===== config.mk =====
export PLATFORM = asap7
export DESIGN_NAME = spatial_filter_frame_ctrl
export DESIGN_NICKNAME = d
export VERILOG_FILES = /design/src/rtl/spatial_filter_pkg.sv /design/src/rtl/spf_credit_counter.sv /design/src/rtl/spatial_filter_frame_ctrl.sv
export SDC_FILE = /design/constraint.sdc
export NUM_CORES = 1
export LEC_CHECK = 0
export ABC_AREA = 1
export ABC_CLOCK_PERIOD_IN_PS = 270
export BUFFER_PORTS_ARGS = -buffer_cell BUFx3_ASAP7_75t_R
export CAP_MARGIN = 5
export CORE_ASPECT_RATIO = 0.8
export CORE_MARGIN = 0.5
export CORE_UTILIZATION = 42
export CORNER = BC
export DETAILED_ROUTE_END_ITERATION = 10
export GPL_TIMING_DRIVEN = 0
export PLACE_DENSITY_LB_ADDON = 0.05
export SLEW_MARGIN = 10
export SYNTH_ARGS = -nofsm -noshare
export SYNTH_HDL_FRONTEND = slang
export SYNTH_SLANG_ARGS = --single-unit

===== constraint.sdc =====
# times in ps, capacitances in fF
create_clock -name axis_clk -period 270 [get_ports axis_clk]
set_clock_uncertainty 20 [all_clocks]
set_input_delay 0 -clock axis_clk [delete_from_list [all_inputs] [get_ports axis_clk]]
set_output_delay 0 -clock axis_clk [all_outputs]
set_load 0.5 [all_outputs]

===== src/rtl/spatial_filter_pkg.sv =====
// Shared types and constants for the spatial filter frame sequencer.
package spatial_filter_pkg;
  typedef enum logic [1:0] {
    ST_IDLE   = 2'd0,
    ST_PRIME  = 2'd1,
    ST_STREAM = 2'd2,
    ST_DRAIN  = 2'd3
  } state_t;

  localparam int KERNEL_ROWS  = 3;
  localparam int LB_LINES_DEF = 4;

  typedef struct packed {
    logic wr;
    logic wr_eol;
    logic rd;
    logic rd_eol;
  } beat_t;
endpackage


===== src/rtl/spf_credit_counter.sv =====
// Outstanding read-beat counter against the output FIFO; a pop with nothing outstanding is dropped.
module spf_credit_counter #(
  parameter int DEPTH = 32,
  parameter int CW    = $clog2(DEPTH + 1)
) (
  input  logic          clk,
  input  logic          rst,
  input  logic          clr,
  input  logic          inc,
  input  logic          dec,
  output logic [CW-1:0] count,
  output logic          has_credit
);
  logic dec_ok;

  assign dec_ok     = dec && (count != '0);
  assign has_credit = count < CW'(DEPTH);

  always_ff @(posedge clk or posedge rst) begin
    if (rst)                  count <= '0;
    else if (clr)             count <= '0;
    else if (inc && !dec_ok)  count <= count + 1'b1;
    else if (!inc && dec_ok)  count <= count - 1'b1;
  end
endmodule


===== src/rtl/spatial_filter_frame_ctrl.sv =====
// Frame sequencer: gates the pixel source, issues 3x3 window reads, tracks lines.
// SPATIAL_FILTER_STICKY_INTR_EN selects a sticky o_intr level instead of a per-line pulse.
module spatial_filter_frame_ctrl
  import spatial_filter_pkg::*;
#(
  parameter int IMAGE_WIDTH  = 512,
  parameter int IMAGE_HEIGHT = 512,
  parameter int FIFO_DEPTH   = 32,
  parameter int LB_LINES     = LB_LINES_DEF
) (
  input  logic       axis_clk,
  input  logic       axis_reset,
  input  logic       i_start,
  input  logic       i_s_data_valid,
  output logic       o_s_ready,
  output logic       o_lb_wr_en,
  output logic       o_lb_rd_en,
  input  logic       i_fifo_pop,
  output logic       o_intr,
  input  logic       i_intr_clr,
  output logic       o_frame_done,
  output logic [1:0] o_state,
  output logic       o_busy
);
  localparam int XW = (IMAGE_WIDTH > 1) ? $clog2(IMAGE_WIDTH) : 1;
  localparam int LW = $clog2(IMAGE_HEIGHT + 1);
  localparam int OW = $clog2(FIFO_DEPTH + 1);
  localparam logic [XW-1:0] X_LAST     = XW'(IMAGE_WIDTH - 1);
  localparam logic [LW-1:0] H_END      = LW'(IMAGE_HEIGHT);
  localparam logic [LW-1:0] RD_END     = LW'(IMAGE_HEIGHT - KERNEL_ROWS + 1);
  localparam logic [LW-1:0] PRIME_LAST = LW'(KERNEL_ROWS - 1);
  localparam logic [2:0]    LB_FULL    = 3'(LB_LINES);
  localparam logic [2:0]    K_ROWS     = 3'(KERNEL_ROWS);
  localparam bit            PRIME_TO_DRAIN = (IMAGE_HEIGHT == KERNEL_ROWS);

  state_t          state;
  logic [XW-1:0]   wr_col, rd_col;
  logic [LW-1:0]   wr_line, rd_line;
  logic [2:0]      filled;
  logic [OW-1:0]   outstanding;
  logic            has_credit;
  logic            start_go;
  beat_t           bt;

  assign o_s_ready  = (state == ST_PRIME || state == ST_STREAM) &&
                      (filled < LB_FULL) && (wr_line < H_END);
  assign o_lb_wr_en = i_s_data_valid && o_s_ready;
  assign o_lb_rd_en = (state == ST_STREAM || state == ST_DRAIN) &&
                      (filled >= K_ROWS) && has_credit && (rd_line < RD_END);
  assign o_state    = state;
  assign o_busy     = (state != ST_IDLE);
  assign start_go   = (state == ST_IDLE) && i_start;

  assign bt.wr     = o_lb_wr_en;
  assign bt.wr_eol = o_lb_wr_en && (wr_col == X_LAST);
  assign bt.rd     = o_lb_rd_en;
  assign bt.rd_eol = o_lb_rd_en && (rd_col == X_LAST);

  spf_credit_counter #(.DEPTH(FIFO_DEPTH), .CW(OW)) u_credit (
    .clk        (axis_clk),
    .rst        (axis_reset),
    .clr        (start_go),
    .inc        (bt.rd),
    .dec        (i_fifo_pop),
    .count      (outstanding),
    .has_credit (has_credit)
  );

  always_ff @(posedge axis_clk or posedge axis_reset) begin
    if (axis_reset) begin
      state        <= ST_IDLE;
      wr_col       <= '0;
      rd_col       <= '0;
      wr_line      <= '0;
      rd_line      <= '0;
      filled       <= '0;
      o_frame_done <= 1'b0;
    end else begin
      o_frame_done <= 1'b0;
      if (bt.wr)     wr_col  <= bt.wr_eol ? '0 : wr_col + 1'b1;
      if (bt.wr_eol) wr_line <= wr_line + 1'b1;
      if (bt.rd)     rd_col  <= bt.rd_eol ? '0 : rd_col + 1'b1;
      if (bt.rd_eol) rd_line <= rd_line + 1'b1;
      // A line arriving and a line retiring together leave occupancy unchanged.
      case ({bt.wr_eol, bt.rd_eol})
        2'b10:   filled <= filled + 1'b1;
        2'b01:   filled <= filled - 1'b1;
        default: ;
      endcase
      case (state)
        ST_IDLE: if (i_start) begin
          state   <= ST_PRIME;
          wr_col  <= '0;
          rd_col  <= '0;
          wr_line <= '0;
          rd_line <= '0;
          filled  <= '0;
        end
        ST_PRIME: if (bt.wr_eol && wr_line == PRIME_LAST)
          state <= PRIME_TO_DRAIN ? ST_DRAIN : ST_STREAM;
        ST_STREAM: if (wr_line == H_END) state <= ST_DRAIN;
        ST_DRAIN: if (rd_line == RD_END && outstanding == '0) begin
          state        <= ST_IDLE;
          o_frame_done <= 1'b1;
          filled       <= '0;
        end
        default: state <= ST_IDLE;
      endcase
    end
  end

`ifdef SPATIAL_FILTER_STICKY_INTR_EN
  always_ff @(posedge axis_clk or posedge axis_reset) begin
    if (axis_reset)      o_intr <= 1'b0;
    else if (bt.rd_eol)  o_intr <= 1'b1;
    else if (i_intr_clr) o_intr <= 1'b0;
  end
`else
  logic unused_intr_clr;
  assign unused_intr_clr = i_intr_clr;

  always_ff @(posedge axis_clk or posedge axis_reset) begin
    if (axis_reset) o_intr <= 1'b0;
    else            o_intr <= bt.rd_eol;
  end
`endif
endmodule

===== asap7_excerpts/config.mk =====
# From asap7/config.mk (excerpt)
# The design's config.mk overrides what is set with ?=.
export DONT_USE_CELLS          = *x1p*_ASAP7* *xp*_ASAP7*
export DONT_USE_CELLS          += SDF* ICG*
export IO_PLACER_H             ?= M4
export IO_PLACER_V             ?= M5
export PLACE_DENSITY ?= 0.60
export MIN_ROUTING_LAYER       ?= M2
export MIN_CLK_ROUTING_LAYER   ?= M4
export MAX_ROUTING_LAYER       ?= M7

===== asap7_excerpts/tech.lef =====
# From asap7/lef/asap7_tech_1x_201209.lef (excerpt)
LAYER M2
  TYPE ROUTING ;
  DIRECTION HORIZONTAL ;
  WIDTH 0.018 ;
  PITCH 0.045 0.036 ;
END M2
LAYER M3
  TYPE ROUTING ;
  DIRECTION VERTICAL ;
  PITCH 0.036 ;
  WIDTH 0.018 ;
END M3
LAYER M4
  TYPE ROUTING ;
  DIRECTION HORIZONTAL ;
  PITCH 0.048 ;
  WIDTH 0.024 ;
END M4
LAYER M5
  TYPE ROUTING ;
  DIRECTION VERTICAL ;
  PITCH 0.048 ;
  WIDTH 0.024 ;
END M5
LAYER M6
  TYPE ROUTING ;
  DIRECTION HORIZONTAL ;
  PITCH 0.064 ;
  WIDTH 0.032 ;
END M6
LAYER M7
  TYPE ROUTING ;
  DIRECTION VERTICAL ;
  PITCH 0.064 ;
  WIDTH 0.032 ;
  TYPE ROUTING ;
  DIRECTION VERTICAL ;
END M7
# From asap7/lef/asap7sc7p5t_28_R_1x_220121a.lef (excerpt)
SITE asap7sc7p5t
  CLASS CORE ;
  SIZE 0.054 BY 0.270 ;
END asap7sc7p5t

===== asap7_excerpts/setRC.tcl =====
# From asap7/setRC.tcl (excerpt)
# kohm/um and fF/um, for estimates until the routed wires are extracted.
set_layer_rc -layer M2 -resistance 4.62311E-02 -capacitance 1.84542E-01
set_layer_rc -layer M3 -resistance 3.63251E-02 -capacitance 1.53955E-01
set_layer_rc -layer M4 -resistance 2.03083E-02 -capacitance 1.89434E-01
set_layer_rc -layer M5 -resistance 1.93005E-02 -capacitance 1.71593E-01
set_layer_rc -layer M6 -resistance 1.18619E-02 -capacitance 1.76146E-01
set_layer_rc -layer M7 -resistance 1.25311E-02 -capacitance 1.47030E-01
set_wire_rc -signal -resistance 3.23151E-02 -capacitance 1.73323E-01
set_wire_rc -clock -resistance 5.13971E-02 -capacitance 1.44549E-01

===== asap7_excerpts/cells.lib =====
/* Excerpt of the cell library that the flow read, with its values unchanged. Cells: for some kinds
   of gate, the type with the most instances after synthesis of the first run. It also covers part
   of the worst setup path after layout of the first run. Delay tables are given for some arcs of
   that path, cut to the rows and columns near its slews and loads. Where several tables fit an
   arc's edges, the slowest sets its delay; tables that set no delay on this path are left out. All
   files have the units and conditions of the first. Other cells, attributes and tables are omitted.
   */
/* asap7/lib/NLDM/asap7sc7p5t_INVBUF_RVT_FF_nldm_220122.lib.gz */
library (asap7sc7p5t_INVBUF_RVT_FF_nldm_211120) {
  delay_model : table_lookup;
  capacitive_load_unit (1,ff);
  leakage_power_unit : "1pW";
  time_unit : "1ps";
  voltage_unit : "1V";
  nom_temperature : 0;
  nom_voltage : 0.77;
  operating_conditions (PVT_0P77V_0C) {
    process : 1;
    temperature : 0;
    voltage : 0.77;
  }
  lu_table_template (delay_template_7x7_x1) {
    variable_1 : input_net_transition;
    variable_2 : total_output_net_capacitance;
  }
  cell (INVx1_ASAP7_75t_R) {
    area : 0.04374;
    leakage_power () {
      value : 32.6162;
    }
    pin (Y) {
      direction : output;
      function : "!A";
      timing () {
        related_pin : "A";
        timing_sense : negative_unate;
        timing_type : combinational;
        cell_rise (delay_template_7x7_x1) {
          index_1 ("10, 20, 40, 80");
          index_2 ("2.88, 5.76");
          values ( \
            "12.5882, 20.1878", \
            "16.0743, 23.6779", \
            "21.4407, 30.6086", \
            "28.861, 41.2033" \
          );
        }
      }
    }
    pin (A) {
      direction : input;
      capacitance : 0.683716;
    }
  }
}
/* asap7/lib/NLDM/asap7sc7p5t_OA_RVT_FF_nldm_211120.lib.gz */
library (asap7sc7p5t_OA_RVT_FF_nldm_211120) {
  lu_table_template (delay_template_7x7_x1) {
    variable_1 : input_net_transition;
    variable_2 : total_output_net_capacitance;
  }
  cell (OAI21x1_ASAP7_75t_R) {
    area : 0.11664;
    pin (Y) {
      direction : output;
      function : "(!A1 * !A2) + (!B)";
      timing () {
        related_pin : "B";
        timing_sense : negative_unate;
        timing_type : combinational;
        when : "(!A1 * A2)";
        cell_fall (delay_template_7x7_x1) {
          index_1 ("20, 40");
          index_2 ("0.72, 1.44, 2.88");
          values ( \
            "9.66994, 11.7389, 15.2334", \
            "12.1052, 14.8063, 19.3571" \
          );
        }
      }
    }
    pin (A1) {
      direction : input;
      capacitance : 1.23921;
    }
    pin (A2) {
      direction : input;
      capacitance : 1.07892;
    }
    pin (B) {
      direction : input;
      capacitance : 1.37889;
    }
  }
}
/* asap7/lib/NLDM/asap7sc7p5t_SIMPLE_RVT_FF_nldm_211120.lib.gz */
library (asap7sc7p5t_SIMPLE_RVT_FF_nldm_250407) {
  lu_table_template (delay_template_7x7) {
    variable_1 : input_net_transition;
    variable_2 : total_output_net_capacitance;
  }
  cell (AND3x1_ASAP7_75t_R) {
    area : 0.08748;
    cell_leakage_power : 64.4823;
    leakage_power () {
      value : 64.4823;
    }
    pin (Y) {
      direction : output;
      function : "(A * B * C)";
    }
    pin (A) {
      direction : input;
      capacitance : 0.653322;
    }
    pin (B) {
      direction : input;
      capacitance : 0.612447;
    }
    pin (C) {
      direction : input;
      capacitance : 0.645417;
    }
  }
  cell (FAx1_ASAP7_75t_R) {
    area : 0.20412;
    pin (CON) {
      direction : output;
      function : "(!A * !B) + (!A * !CI) + (!B * !CI)";
      timing () {
        related_pin : "CI";
        timing_sense : negative_unate;
        timing_type : combinational;
        when : "(A * !B)";
        cell_fall (delay_template_7x7) {
          index_1 ("5, 10, 20");
          index_2 ("0.72, 1.44");
          values ( \
            "10.9892, 14.0294", \
            "12.4386, 15.5025", \
            "15.3452, 18.5059" \
          );
        }
      }
    }
    pin (SN) {
      direction : output;
      function : "(A * B * !CI) + (A * !B * CI) + (!A * B * CI) + (!A * !B * !CI)";
    }
    pin (A) {
      direction : input;
      capacitance : 2.04328;
    }
    pin (B) {
      direction : input;
      capacitance : 2.24198;
    }
    pin (CI) {
      direction : input;
      capacitance : 1.65129;
    }
  }
  cell (NAND2x1_ASAP7_75t_R) {
    area : 0.08748;
    cell_leakage_power : 73.0228;
    leakage_power () {
      value : 73.0228;
    }
    pin (Y) {
      direction : output;
      function : "(!A) + (!B)";
      timing () {
        related_pin : "A";
        timing_sense : negative_unate;
        timing_type : combinational;
        cell_rise (delay_template_7x7) {
          index_1 ("10, 20");
          index_2 ("1.44, 2.88, 5.76");
          values ( \
            "11.4082, 15.3268, 23.0008", \
            "14.6909, 18.764, 26.4519" \
          );
        }
      }
    }
    pin (A) {
      direction : input;
      capacitance : 1.07898;
    }
    pin (B) {
      direction : input;
      capacitance : 1.08055;
    }
  }
  cell (NOR2x1_ASAP7_75t_R) {
    area : 0.08748;
    cell_leakage_power : 45.8729;
    leakage_power () {
      value : 45.8729;
    }
    pin (Y) {
      direction : output;
      function : "(!A * !B)";
    }
    pin (A) {
      direction : input;
      capacitance : 1.08944;
    }
    pin (B) {
      direction : input;
      capacitance : 1.10419;
    }
  }
  cell (NOR2x2_ASAP7_75t_R) {
    area : 0.1458;
    pin (Y) {
      direction : output;
      function : "(!A * !B)";
      timing () {
        related_pin : "B";
        timing_sense : negative_unate;
        timing_type : combinational;
        cell_fall (delay_template_7x7) {
          index_1 ("20, 40");
          index_2 ("1.44, 2.88, 5.76");
          values ( \
            "8.93499, 11.553, 15.7468", \
            "11.2469, 14.6501, 20.1329" \
          );
        }
      }
    }
    pin (A) {
      direction : input;
      capacitance : 2.10831;
    }
    pin (B) {
      direction : input;
      capacitance : 2.22658;
    }
  }
  cell (XOR2x2_ASAP7_75t_R) {
    area : 0.16038;
    pin (Y) {
      direction : output;
      function : "(A * !B) + (!A * B)";
      timing () {
        related_pin : "A";
        timing_sense : non_unate;
        timing_type : combinational;
        cell_fall (delay_template_7x7) {
          index_1 ("10, 20");
          index_2 ("1.44, 2.88");
          values ( \
            "20.2846, 22.86", \
            "23.4707, 26.0325" \
          );
        }
      }
    }
    pin (A) {
      direction : input;
      capacitance : 0.995826;
    }
    pin (B) {
      direction : input;
      capacitance : 1.08174;
    }
  }
}
/* asap7/lib/NLDM/asap7sc7p5t_SEQ_RVT_FF_nldm_220123.lib */
library (asap7sc7p5t_SEQ_RVT_FF_nldm_220123) {
  lu_table_template (delay_template_7x7) {
    variable_1 : input_net_transition;
    variable_2 : total_output_net_capacitance;
  }
  cell (DFFASRHQNx1_ASAP7_75t_R) {
    area : 0.37908;
    leakage_power () {
      value : 190.671;
    }
    pin (QN) {
      direction : output;
      function : "IQN";
      timing () {
        related_pin : "CLK";
        timing_sense : non_unate;
        timing_type : rising_edge;
        cell_fall (delay_template_7x7) {
          index_1 ("10, 20, 40");
          index_2 ("0.72, 1.44");
          values ( \
            "38.0546, 41.9779", \
            "40.8568, 44.7739", \
            "45.0069, 48.9207" \
          );
        }
      }
    }
    pin (CLK) {
      direction : input;
      capacitance : 0.503152;
    }
    pin (D) {
      direction : input;
      capacitance : 0.623429;
    }
    pin (RESETN) {
      direction : input;
      capacitance : 0.802909;
    }
    pin (SETN) {
      direction : input;
      capacitance : 1.16446;
    }
    ff (IQN,IQNN) {
      clear : "!SETN";
      clocked_on : "CLK";
      next_state : "!D";
      preset : "!RESETN";
    }
  }
}

Word-level counts from Yosys, hierarchy flattened
Cells that the tools add are included.
Widths: inputs -> output; s select.
{"block": "op_classes", "add_sub_neg": 8, "order_cmp": 5, "n_eq_ne": 14, "muxes": 28, "n_reduce_logical": 24}
{"op": "$mux 9", "count": 8}
{"op": "$mux 10", "count": 6}
{"op": "$add 10x1->10 const B", "count": 2}
{"op": "$add 9x1->9 const B", "count": 2}
{"op": "$eq 9x9->1 const B", "count": 2}
{"op": "$mux 6", "count": 3}
{"op": "$logic_and 1x1->1", "count": 14}
{"op": "$pmux 3 s2", "count": 2}
{"op": "$eq 10x10->1 const B", "count": 1}
{"op": "$eq 10x2->1 const B", "count": 1}
{"op": "$eq 10x9->1 const B", "count": 1}
{"op": "$lt 10x10->1 const B", "count": 1}
{"op": "$lt 10x9->1 const B", "count": 1}
{"op": "$mux 2", "count": 4}
{"op": "$pmux 2 s4", "count": 1}
{"op": "$add 6x1->6 const B", "count": 1}
{"op": "$eq 2x2->1 const B", "count": 3}
{"op": "$logic_not 6->1", "count": 1}
{"op": "$lt 6x6->1 const B", "count": 1}
{"op": "$mux 3", "count": 2}
{"op": "$ne 2x1->1 const B", "count": 3}
{"op": "$reduce_bool 6->1", "count": 1}
{"op": "$sub 6x1->6 const B", "count": 1}
{"op": "$eq 2x1->1 const B", "count": 2}
{"op": "other kinds (12)", "count": 15}
{"block": "word_totals", "reg_bits": 51, "in_bits": 6, "output_inout_bits": 8}

Logic depth before layout (Yosys ltp)
Gate-level depths: netlist of the first run.
{"block": "logic_depth", "depth_word": 10, "depth_mapped": 13, "ltp_nobuf": 12}

Cells and area by module
From an unflattened synthesis of the first run, not the netlist that was laid out.
{"block": "hier_totals", "hier_cells": 373, "hier_area_um2": 50.286}
{"module": "spatial_filter_frame_ctrl", "instances": 1, "cells_per_inst": 300, "area_each_um2": 40.999, "seq_area_each_um2": 17.059}
{"module": "spf_credit_counter", "instances": 1, "cells_per_inst": 73, "area_each_um2": 9.287, "seq_area_each_um2": 2.274}

Worst setup path after synthesis of the first run
Ideal clock, no wire load.
{"block": "synth_timing", "path_type": "register -> register", "startpoint": "register rd_line[7]", "endpoint": "register u_credit.count[4]", "setup_ps": 15.0, "arrival_ps": 247.3, "required_ps": 235.0, "setup_slack_ps": -12.3, "stages_incl_launch_ff": 12, "n_path_buf": 0, "synth_period_minus_slack_ps": 282.3, "path_cell_list": "DFFASRHQNx1 INVx1 NAND3x2 OAI21x1 NOR2x2 INVx3 FAx1 INVx1 OAI21x1 OAI21x1 XOR2x2 OAI21x1"}
{"block": "synth_between", "elab_chain_cells": 5, "word_cells_on_any_way": 8}
{"item": "start, declared", "line": "spatial_filter_frame_ctrl.sv:38", "text": "logic [LW-1:0] wr_line, rd_line;"}
{"item": "start signal, assigned", "line": "spatial_filter_frame_ctrl.sv:83", "text": "if (bt.rd_eol) rd_line <= rd_line + 1'b1;"}
{"item": "$lt 10x9->1 *", "line": "spatial_filter_frame_ctrl.sv:49", "text": "(filled >= K_ROWS) && has_credit && (rd_line < RD_END);"}
{"item": "$logic_and 1x1->1 *", "line": "spatial_filter_frame_ctrl.sv:49"}
{"item": "$logic_and 1x1->1 / $logic_not 1->1 (equally long branches)", "line": "spf_credit_counter.sv:22, spf_credit_counter.sv:23"}
{"item": "$mux 6 / $logic_and 1x1->1 (equally long branches)", "line": "spf_credit_counter.sv:22, spf_credit_counter.sv:23"}
{"item": "$mux 6 / $reduce_bool 3->1 (equally long branches)"}
{"item": "end signal, assigned", "line": "spf_credit_counter.sv:22", "text": "else if (inc && !dec_ok) count <= count + 1'b1;"}
{"item": "end signal, assigned", "line": "spf_credit_counter.sv:23", "text": "else if (!inc && dec_ok) count <= count - 1'b1;"}
{"item": "end, declared", "line": "spf_credit_counter.sv:11", "text": "output logic [CW-1:0] count,"}
Mark *: on every way between the ends. The rest lies on a longest branch, timed or not.
A chain may end at the register's enable or synchronous reset.

Final worst setup path of the first run
{"block": "layout_timing", "startpoint": "register u_credit.count[2]", "endpoint": "register u_credit.count[4]"}
{"block": "layout_between", "elab_chain_cells": 6, "word_cells_on_any_way": 15}
{"item": "$lt 6x6->1 / $reduce_bool 6->1 (equally long branches)", "line": "spf_credit_counter.sv:17, spf_credit_counter.sv:16"}
{"item": "$logic_and 1x1->1 (on tied branches)", "line": "spatial_filter_frame_ctrl.sv:49, spf_credit_counter.sv:16"}
{"item": "$logic_and 1x1->1 / $logic_not 1->1 (equally long branches)", "line": "spatial_filter_frame_ctrl.sv:49, spf_credit_counter.sv:22"}
{"item": "$logic_and 1x1->1 / $logic_not 1->1 (equally long branches)", "line": "spf_credit_counter.sv:22, spf_credit_counter.sv:23"}
{"item": "$mux 6 / $logic_and 1x1->1 (equally long branches)", "line": "spf_credit_counter.sv:22, spf_credit_counter.sv:23"}
{"item": "$mux 6 / $reduce_bool 3->1 (equally long branches)"}
Several ways; a longest one is shown, not always the timed one. The select of a mux whose other input is x is not followed.

Use of the excerpt's cells after synthesis of the first run
{"lib_cell": "INVx1", "count": 66, "total_area_um2": 2.887}
{"lib_cell": "DFFASRHQNx1", "count": 51, "total_area_um2": 19.333}
{"lib_cell": "NOR2x1", "count": 45, "total_area_um2": 3.937}
{"lib_cell": "NAND2x1", "count": 40, "total_area_um2": 3.499}
{"lib_cell": "AND3x1", "count": 20, "total_area_um2": 1.750}
{"lib_cell": "OAI21x1", "count": 15, "total_area_um2": 1.750}
{"lib_cell": "XOR2x2", "count": 9, "total_area_um2": 1.443}
{"lib_cell": "NOR2x2", "count": 5, "total_area_um2": 0.729}
{"lib_cell": "FAx1", "count": 1, "total_area_um2": 0.204}
{"lib_cell": "other types (25)", "count": 104, "total_area_um2": 12.203}
{"lib_cell": "all cells", "count": 356, "total_area_um2": 47.735}

Slew, load and delay along the final worst setup path of the first run
Extracted parasitics: loads include the wires, and delays are computed at the effective capacitance, not at the whole load.
{"block": "layout_launch", "path_type": "register -> register", "launch_clock_arrival_ps": 43.9}
{"lib_cell": "DFFASRHQNx1", "arc": "CLK -> QN", "edge_in_out": "rise -> fall", "input_wire_delay_ps": 0.0, "in_slew_ps": 21.5, "fanout": 1, "output_load_fF": 0.63, "cell_delay_ps": 40.7}
{"lib_cell": "BUFx2", "arc": "A -> Y", "edge_in_out": "fall -> fall", "input_wire_delay_ps": 0.0, "in_slew_ps": 13.5, "fanout": 5, "output_load_fF": 5.92, "cell_delay_ps": 22.0}
{"lib_cell": "NAND2x1", "arc": "A -> Y", "edge_in_out": "fall -> rise", "input_wire_delay_ps": 0.6, "in_slew_ps": 18.7, "fanout": 3, "output_load_fF": 2.84, "cell_delay_ps": 18.2}
{"lib_cell": "NOR2x1", "arc": "A -> Y", "edge_in_out": "rise -> fall", "input_wire_delay_ps": 0.2, "in_slew_ps": 26.3, "fanout": 1, "output_load_fF": 1.55, "cell_delay_ps": 14.5}
{"lib_cell": "AOI21x1", "arc": "A1 -> Y", "edge_in_out": "fall -> rise", "input_wire_delay_ps": 0.2, "in_slew_ps": 15.9, "fanout": 2, "output_load_fF": 3.21, "cell_delay_ps": 16.0}
{"lib_cell": "NOR2x2", "arc": "B -> Y", "edge_in_out": "rise -> fall", "input_wire_delay_ps": 0.3, "in_slew_ps": 24.7, "fanout": 3, "output_load_fF": 3.60, "cell_delay_ps": 13.3}
{"lib_cell": "INVx3", "arc": "A -> Y", "edge_in_out": "fall -> rise", "input_wire_delay_ps": 0.2, "in_slew_ps": 16.8, "fanout": 3, "output_load_fF": 5.37, "cell_delay_ps": 11.3}
{"lib_cell": "FAx1", "arc": "CI -> CON", "edge_in_out": "rise -> fall", "input_wire_delay_ps": 0.7, "in_slew_ps": 15.5, "fanout": 1, "output_load_fF": 0.94, "cell_delay_ps": 15.0}
{"lib_cell": "INVx1", "arc": "A -> Y", "edge_in_out": "fall -> rise", "input_wire_delay_ps": 0.1, "in_slew_ps": 22.2, "fanout": 2, "output_load_fF": 2.91, "cell_delay_ps": 16.7}
{"lib_cell": "OAI21x1", "arc": "B -> Y", "edge_in_out": "rise -> fall", "input_wire_delay_ps": 0.3, "in_slew_ps": 22.3, "fanout": 2, "output_load_fF": 2.67, "cell_delay_ps": 15.1}
{"lib_cell": "OAI21x1", "arc": "A2 -> Y", "edge_in_out": "fall -> rise", "input_wire_delay_ps": 0.3, "in_slew_ps": 19.3, "fanout": 1, "output_load_fF": 1.05, "cell_delay_ps": 11.5}
{"lib_cell": "XOR2x2", "arc": "A -> Y", "edge_in_out": "rise -> fall", "input_wire_delay_ps": 0.1, "in_slew_ps": 14.7, "fanout": 1, "output_load_fF": 1.14, "cell_delay_ps": 21.2}
{"lib_cell": "OAI21x1", "arc": "A2 -> Y", "edge_in_out": "fall -> rise", "input_wire_delay_ps": 0.1, "in_slew_ps": 7.7, "fanout": 1, "output_load_fF": 0.75, "cell_delay_ps": 8.3}
{"block": "layout_path_end", "arrival_ps": 270.7, "required_ps": 280.9, "setup_slack_ps": 10.1}

==> flow_summary.json, run 1 <==
{
  "m4_length_um": 36,
  "ys.flop_type": "DFFASRHQNx1",
  "num_vias": 3070,
  "synthCells": 356,
  "vdd_ir_drop_max_uv": 3440,
  "hold_violations": 0,
  "initial_utilization_pct": 42.7,
  "numClockSinks": 51,
  "numCtsBuffers": 5,
  "fin_crit_ps": 260,
  "synth_top_cell_by_area": "DFFASRHQNx1",
  "coreArea_um2": 112,
  "ant_nets": 0,
  "hpwl_um": 591,
  "fin_hold_ws_ps": 4.93,
  "firstDrtPassIters": 3,
  "vias_per_cell": 5.88,
  "powerDensity_mw_per_mm2": 11400,
  "gp_congestion": 0.508,
  "synth_area_um2": 47.7,
  "path_cells": "BUFx2 -> NAND2x1 -> NOR2x1 -> AOI21x1 -> NOR2x2 -> INVx3 -> FAx1 -> INVx1 -> OAI21x1 -> OAI21x1 -> XOR2x2 -> OAI21x1",
  "cts.clk_slew.worst_paths_ps": 23,
  "top_layer_used": "M5",
  "maxCapViolCount": 0,
  "slew_violations": 0,
  "dpl_cell_area_um2": 53.3,
  "worstPathRequired_ps": 281,
  "layout.nets": 458,
  "synth_top_cell_area_share_pct": 40.5,
  "wl_m3_um": 352,
  "drc": 0,
  "io_buffer_count": 12,
  "die-area_um2": 136,
  "synth_seq_area_share_pct": 40.5,
  "synth_warnings": 1,
  "slew_headroom_pct": 73.4,
  "hp-class": "in -> async",
  "synthArstFlopShare_pct": 100,
  "clkLatencyLatePin_ps": 45,
  "dieHeight_um": 10.5,
  "synthTopCellsByCount": "66 x INVx1, 51 x DFFASRHQNx1, 45 x NOR2x1",
  "ys_types": 34,
  "slowest_stage": "DFFASRHQNx1",
  "syn_to_final_growth_pct": 18.1,
  "fmax_ghz": 3.85,
  "path_buf_inv": 3,
  "cp-start-kind": "flop",
  "routedWlPerCell_um": 1.49,
  "clockBufferDepth": 2,
  "drt-total-wl_um": 779,
  "grt_setup_unrepaired": "no",
  "first_global_vias": 2885,
  "synthTopCellsByArea": "DFFASRHQNx1 41%, NOR2x1 8.2%, NAND2x1 7.3%",
  "tightestPinTransition_ps": 85.3,
  "arrival_ps": 271,
  "die_w_um": 12.9,
  "n_antenna_cell": 0,
  "rows": 35,
  "outcome": "complete, no violations",
  "crit_top_cell": "OAI21x1",
  "tritoncts": "done",
  "worst-path-max-fanout": 5,
  "synth.most_common_cell": "INVx1",
  "cts_max_level": 2,
  "root_buffer": "BUFx4",
  "critPathCaptureType": "flop",
  "fill_cells": 627,
  "first_iter_violations": 34,
  "track_usage_pct": 7.62,
  "p_leak_nw": 30.6,
  "stdcell_area_um2": 56.4,
  "grt_max_degree": 28,
  "m2Wirelength_um": 382,
  "cp_top_family": "compound AO/OA/AOI/OAI gates",
  "grt_overflow": 0,
  "fin_crit_sh_pct": 96.3,
  "avgSynthCellArea_um2": 0.134,
  "finalSetupViolCount": 0,
  "final_layout_size_suffix_gt1_share_pct": 22.6,
  "critical_path_class": "reg -> reg",
  "io_pins": 14,
  "grt_pass1_wl_mm": 1.33,
  "synth-seq-cells": 51,
  "slowest_delay_ps": 41
}
## per-layer routing
metal / global-route usage, % / vias up
M7: 0 / -
M6: 0 / 0
M5: 1.16 / 0
M4: 1.85 / 12
M3: 13.9 / 77
M2: 20.5 / 1726
M1: - / 1255
## flip-flops by register name, summed over array words and instances (netlist names)
signal	cells
rd_line	10
wr_line	10
rd_col	9
wr_col	9
u_credit.count	6
filled	3
o_state	2
o_frame_done	1
o_intr	1
## final cells by class
class / count / area [µm²] / share of cell area, %
inverters: 71 / 3.22 / 5.71
repair buffers: 38 / 3.30 / 5.84
well taps: 70 / 2.04 / 3.62
clock inverters: 1 / 0.0729 / 0.129
tie cells: 51 / 2.23 / 3.96
multi-input cells: 226 / 24.6 / 43.7
clock buffers: 7 / 0.919 / 1.63
flip-flops and latches: 51 / 19.3 / 34.3
plain buffers: 7 / 0.656 / 1.16
## cell usage in the layout, fill, tap and decap left out, drive strengths merged, types with 3 or more instances in the layout
cell type | netlist | layout
AND2 | 12 | 12
AND3 | 20 | 20
AO21 | 12 | 12
AOI21 | 16 | 16
BUF | 7 | 52
DFFASRHQN | 51 | 51
INV | 71 | 72
NAND2 | 42 | 42
NAND3 | 12 | 12
NOR2 | 50 | 50
NOR3 | 7 | 7
OA21 | 7 | 7
OAI21 | 15 | 15
OR4 | 6 | 6
OR5 | 3 | 3
TIEHI | 1 | 51
XOR2 | 9 | 9
## final timing paths
check | start | endpoint | slack (ps) | depth (start not counted)
min in group axis_clk | i_start | o_state[0] | 5 | 8
worst max register to register | u_credit.count[2] | u_credit.count[4] | 10 | 12
worst min-delay path | axis_reset | wr_line[7] | 5 | 8
worst max-delay path | u_credit.count[2] | u_credit.count[4] | 10 | 12
max in group asynchronous | axis_reset | rd_line[1] | 181 | 8
worst min register to register | rd_line[8] | rd_line[8] | 20 | 1
## through the flow
step           power [mW]  setup TNS (ps)  util [%]  std cells  worst slack (ps)
6_report            0.644               0      50.5        522              10.1
2_1_floorplan       0.443           -12.3         -        406             -12.3
4_1_cts             0.650               0      50.2        519              1.30
3_5_place_dp        0.464           -52.1      47.7        489             -33.0
5_1_grt             0.668               0      50.5        522              1.30
3_3_place_gp        0.461           -45.0      47.4        488             -30.8
## tightest hold or removal path, stage by stage
cell and delay [ps]:
BUFx2 10, BUFx2 12, BUFx2 12, BUFx3 11
BUFx2 12, BUFx2 13, INVx2 7, BUFx16f 16
## timing repair
action	in CTS	in global routing
setup buffers	4	3
pin swaps	4	0
hold endpoints to repair	68	0
hold buffers	18	0
setup endpoints to repair	12	7
resized for setup	1	0
cloned	0	0
## where the power goes
part	total (mW)	switching, mW	internal (mW)
Combinational	0.219	0.129	0.0895
Sequential	0.245	0.0198	0.225
Clock	0.181	0.0925	0.0883
Total	0.644	0.242	0.403
## kinds of logic after synthesis
kind of cell    share of synthesized area [%]
buf+inv                                  8.09
other cells                            0.0916
simple gates                             33.3
fa+ha+maj                               0.428
compound gates                           13.9
flops                                    40.5
xor+xnor                                 3.73
Note: power is estimated with default switching activity, not from simulation.
==> inputs of run 2 (changes only) <==
Settings changed: CORE_MARGIN 0.5 to 1.
==> run 2 against run 1 <==
Against the previous run:
- worst hold slack got worse by 0.35 ps
- via count increased by 0.75%
- maximum frequency fell by 0.41%
- flip-flop and latch count stayed put
- sequential share of layout area grew 0.089 points
- first-iteration DRC count up 76%
- critical path depth down 2
- wire length increased by 3.0%
- critical path type unchanged
- highest routed layer unchanged
==> flow_summary.json, run 2 (synthesis gave the netlist of run 1 again) <==
{
  "fmax_ghz": 3.83,
  "num_vias": 3093,
  "first_iter_violations": 60,
  "layout.nets": 457,
  "track_usage_pct": 6.41,
  "grt_overflow": 0,
  "m2Wirelength_um": 384,
  "hp-class": "in -> reg",
  "fin_crit_sh_pct": 96.6,
  "tightestPinTransition_ps": 62.0,
  "hpwl_um": 591,
  "dp.cells": 489,
  "final_cell_mix": "65 x INVx1, 51 x DFFASRHQNx1, 51 x TIEHIx1",
  "first_global_vias": 2858,
  "drc": 0,
  "holdCritStartpoint": "i_start",
  "final_cells": 521,
  "vias_per_cell": 5.94,
  "n_antenna_cell": 0,
  "place_ws_ps": -33.6,
  "grt_setup_unrepaired": "no",
  "dieHeight_um": 11.5,
  "numClockSinks": 51,
  "slew_headroom_pct": 80.6,
  "root_buffer": "BUFx4",
  "vdd_ir_drop_max_uv": 2340,
  "m4_length_um": 40,
  "die_w_um": 13.9,
  "clkLatencyLatePin_ps": 45,
  "firstDrtPassIters": 3,
  "fin_ws_ps": 9.05,
  "cts.clk_slew.worst_paths_ps": 22,
  "slowest_stage": "DFFASRHQNx1",
  "outcome": "complete, no violations",
  "critical_path_class": "reg -> reg",
  "finalSetupViolCount": 0,
  "rows": 35,
  "gp_congestion": 0.515,
  "slowest_delay_ps": 59,
  "drt-total-wl_um": 802,
  "path_buf_inv": 3,
  "layout_commonest_cell": "INVx1",
  "reg_top3": "rd_line: 10 flops, wr_line: 10 flops",
  "io_buffer_count": 12,
  "top_layer_used": "M5",
  "wl_m3_um": 368,
  "worstPathRequired_ps": 282,
  "initial_utilization_pct": 42.5,
  "slew_violations": 0,
  "grt_max_degree": 35,
  "numCtsBuffers": 5,
  "grt_pass1_wl_mm": 1.33,
  "critPathLaunch": "filled[1]",
  "routedWlPerCell_um": 1.54,
  "cp-start-kind": "flop",
  "worst-path-max-fanout": 8,
  "fin_crit_ps": 261,
  "r2r_start": "filled[1]",
  "path_cells": "OAI21x1 -> INVx1 -> NOR2x1 -> OAI21x1 -> BUFx3 -> INVx3 -> AND3x1 -> NAND2x1 -> NOR2x1 -> OA211x2",
  "ant_nets": 0,
  "fin_util_pct": 50.1,
  "syn_to_final_growth_pct": 17.8,
  "io_pins": 14,
  "final_layout_size_suffix_gt1_share_pct": 22.8,
  "critPathCaptureType": "flop",
  "clockBufferDepth": 2,
  "coreArea_um2": 112,
  "cts_max_level": 2,
  "fill_cells": 628,
  "p_leak_nw": 30.4,
  "maxCapViolCount": 0,
  "powerDensity_mw_per_mm2": 10900,
  "tritoncts": "done",
  "cp_top_family": "simple AND/OR/NAND/NOR gates",
  "hold_violations": 0,
  "arrival_ps": 273,
  "die-area_um2": 161
}
==> run 2: cell count changes in the layout (fill, tap and decap cells not counted), sizes merged <==
| cell | previous run | this run |
|---|---|---|
| BUF | 52 | 49 |
| INV | 72 | 74 |
==> run 2: final cells by class <==
class                      count  area, µm²  share of cell area, %
inverter                      71       3.22                   5.73
sequential                    51       19.3                   34.4
tap                           70       2.04                   3.63
buffer                         7      0.656                   1.17
clock buffer                   5      0.510                  0.907
multi-input combinational    226       24.8                   44.1
tie                           51       2.23                   3.97
clock inverter                 3      0.233                  0.415
timing repair buffer          37       3.21                   5.70
==> run 2: path summary, 6_finish.rpt <==
check / to / depth (start not counted) / slack [ps]
setup / recovery: rd_col[6] / 10 / 9
max in group asynchronous: wr_col[1] / 8 / 191
setup reg to reg: rd_col[6] / 10 / 9
min in group asynchronous: wr_line[3] / 8 / 9
hold / removal: o_state[0] / 8 / 5
hold reg to reg: rd_line[8] / 1 / 21
==> run 2: metrics by stage <==
step	instance area, µm²	hold slack [ps]	TNS [ps]	total power [mW]
after floorplan	49.9	-10.3	-12.3	0.443
after global placement	53.0	3.02	-51.3	0.461
after detailed placement	53.3	-7.72	-61.3	0.464
after CTS	55.9	3.18	-0.215	0.616
after global routing	56.2	5.42	0	0.643
final	56.2	4.58	0	0.615
==> run 2: power breakdown <==
group | leakage (nW) | total, mW | switching (mW) | internal (mW)
Sequential | 5.74 | 0.246 | 0.0207 | 0.225
Combinational | 24.1 | 0.220 | 0.130 | 0.0907
Clock | 0.544 | 0.149 | 0.0981 | 0.0514
Total | 30.4 | 0.615 | 0.248 | 0.367
==> run 2: timing repair <==
action | 4_1_cts | 5_1_grt
endpoints found under the setup margin | 11 | 7
setup buffers | 4 | 2
gates resized for setup | 1 | 2
endpoints found under the hold margin | 66 | 0
gates cloned | 0 | 0
pin swaps | 3 | 1
hold buffers | 18 | 0
==> run 2: metal layers <==
metal / GRT usage [%] / vias up
M7: 0 / -
M1: - / 1251
M5: 1.11 / 0
M3: 12.0 / 82
M4: 1.61 / 12
M6: 0 / 0
M2: 16.6 / 1748
==> run 2: worst reg2reg max path: stages, from the launching register on <==
cell         delay, ps
DFFASRHQNx1         59
OAI21x1             14
INVx1               11
NOR2x1              12
OAI21x1             14
BUFx3               26
INVx3               18
AND3x1              28
NAND2x1             14
NOR2x1              13
OA211x2             21
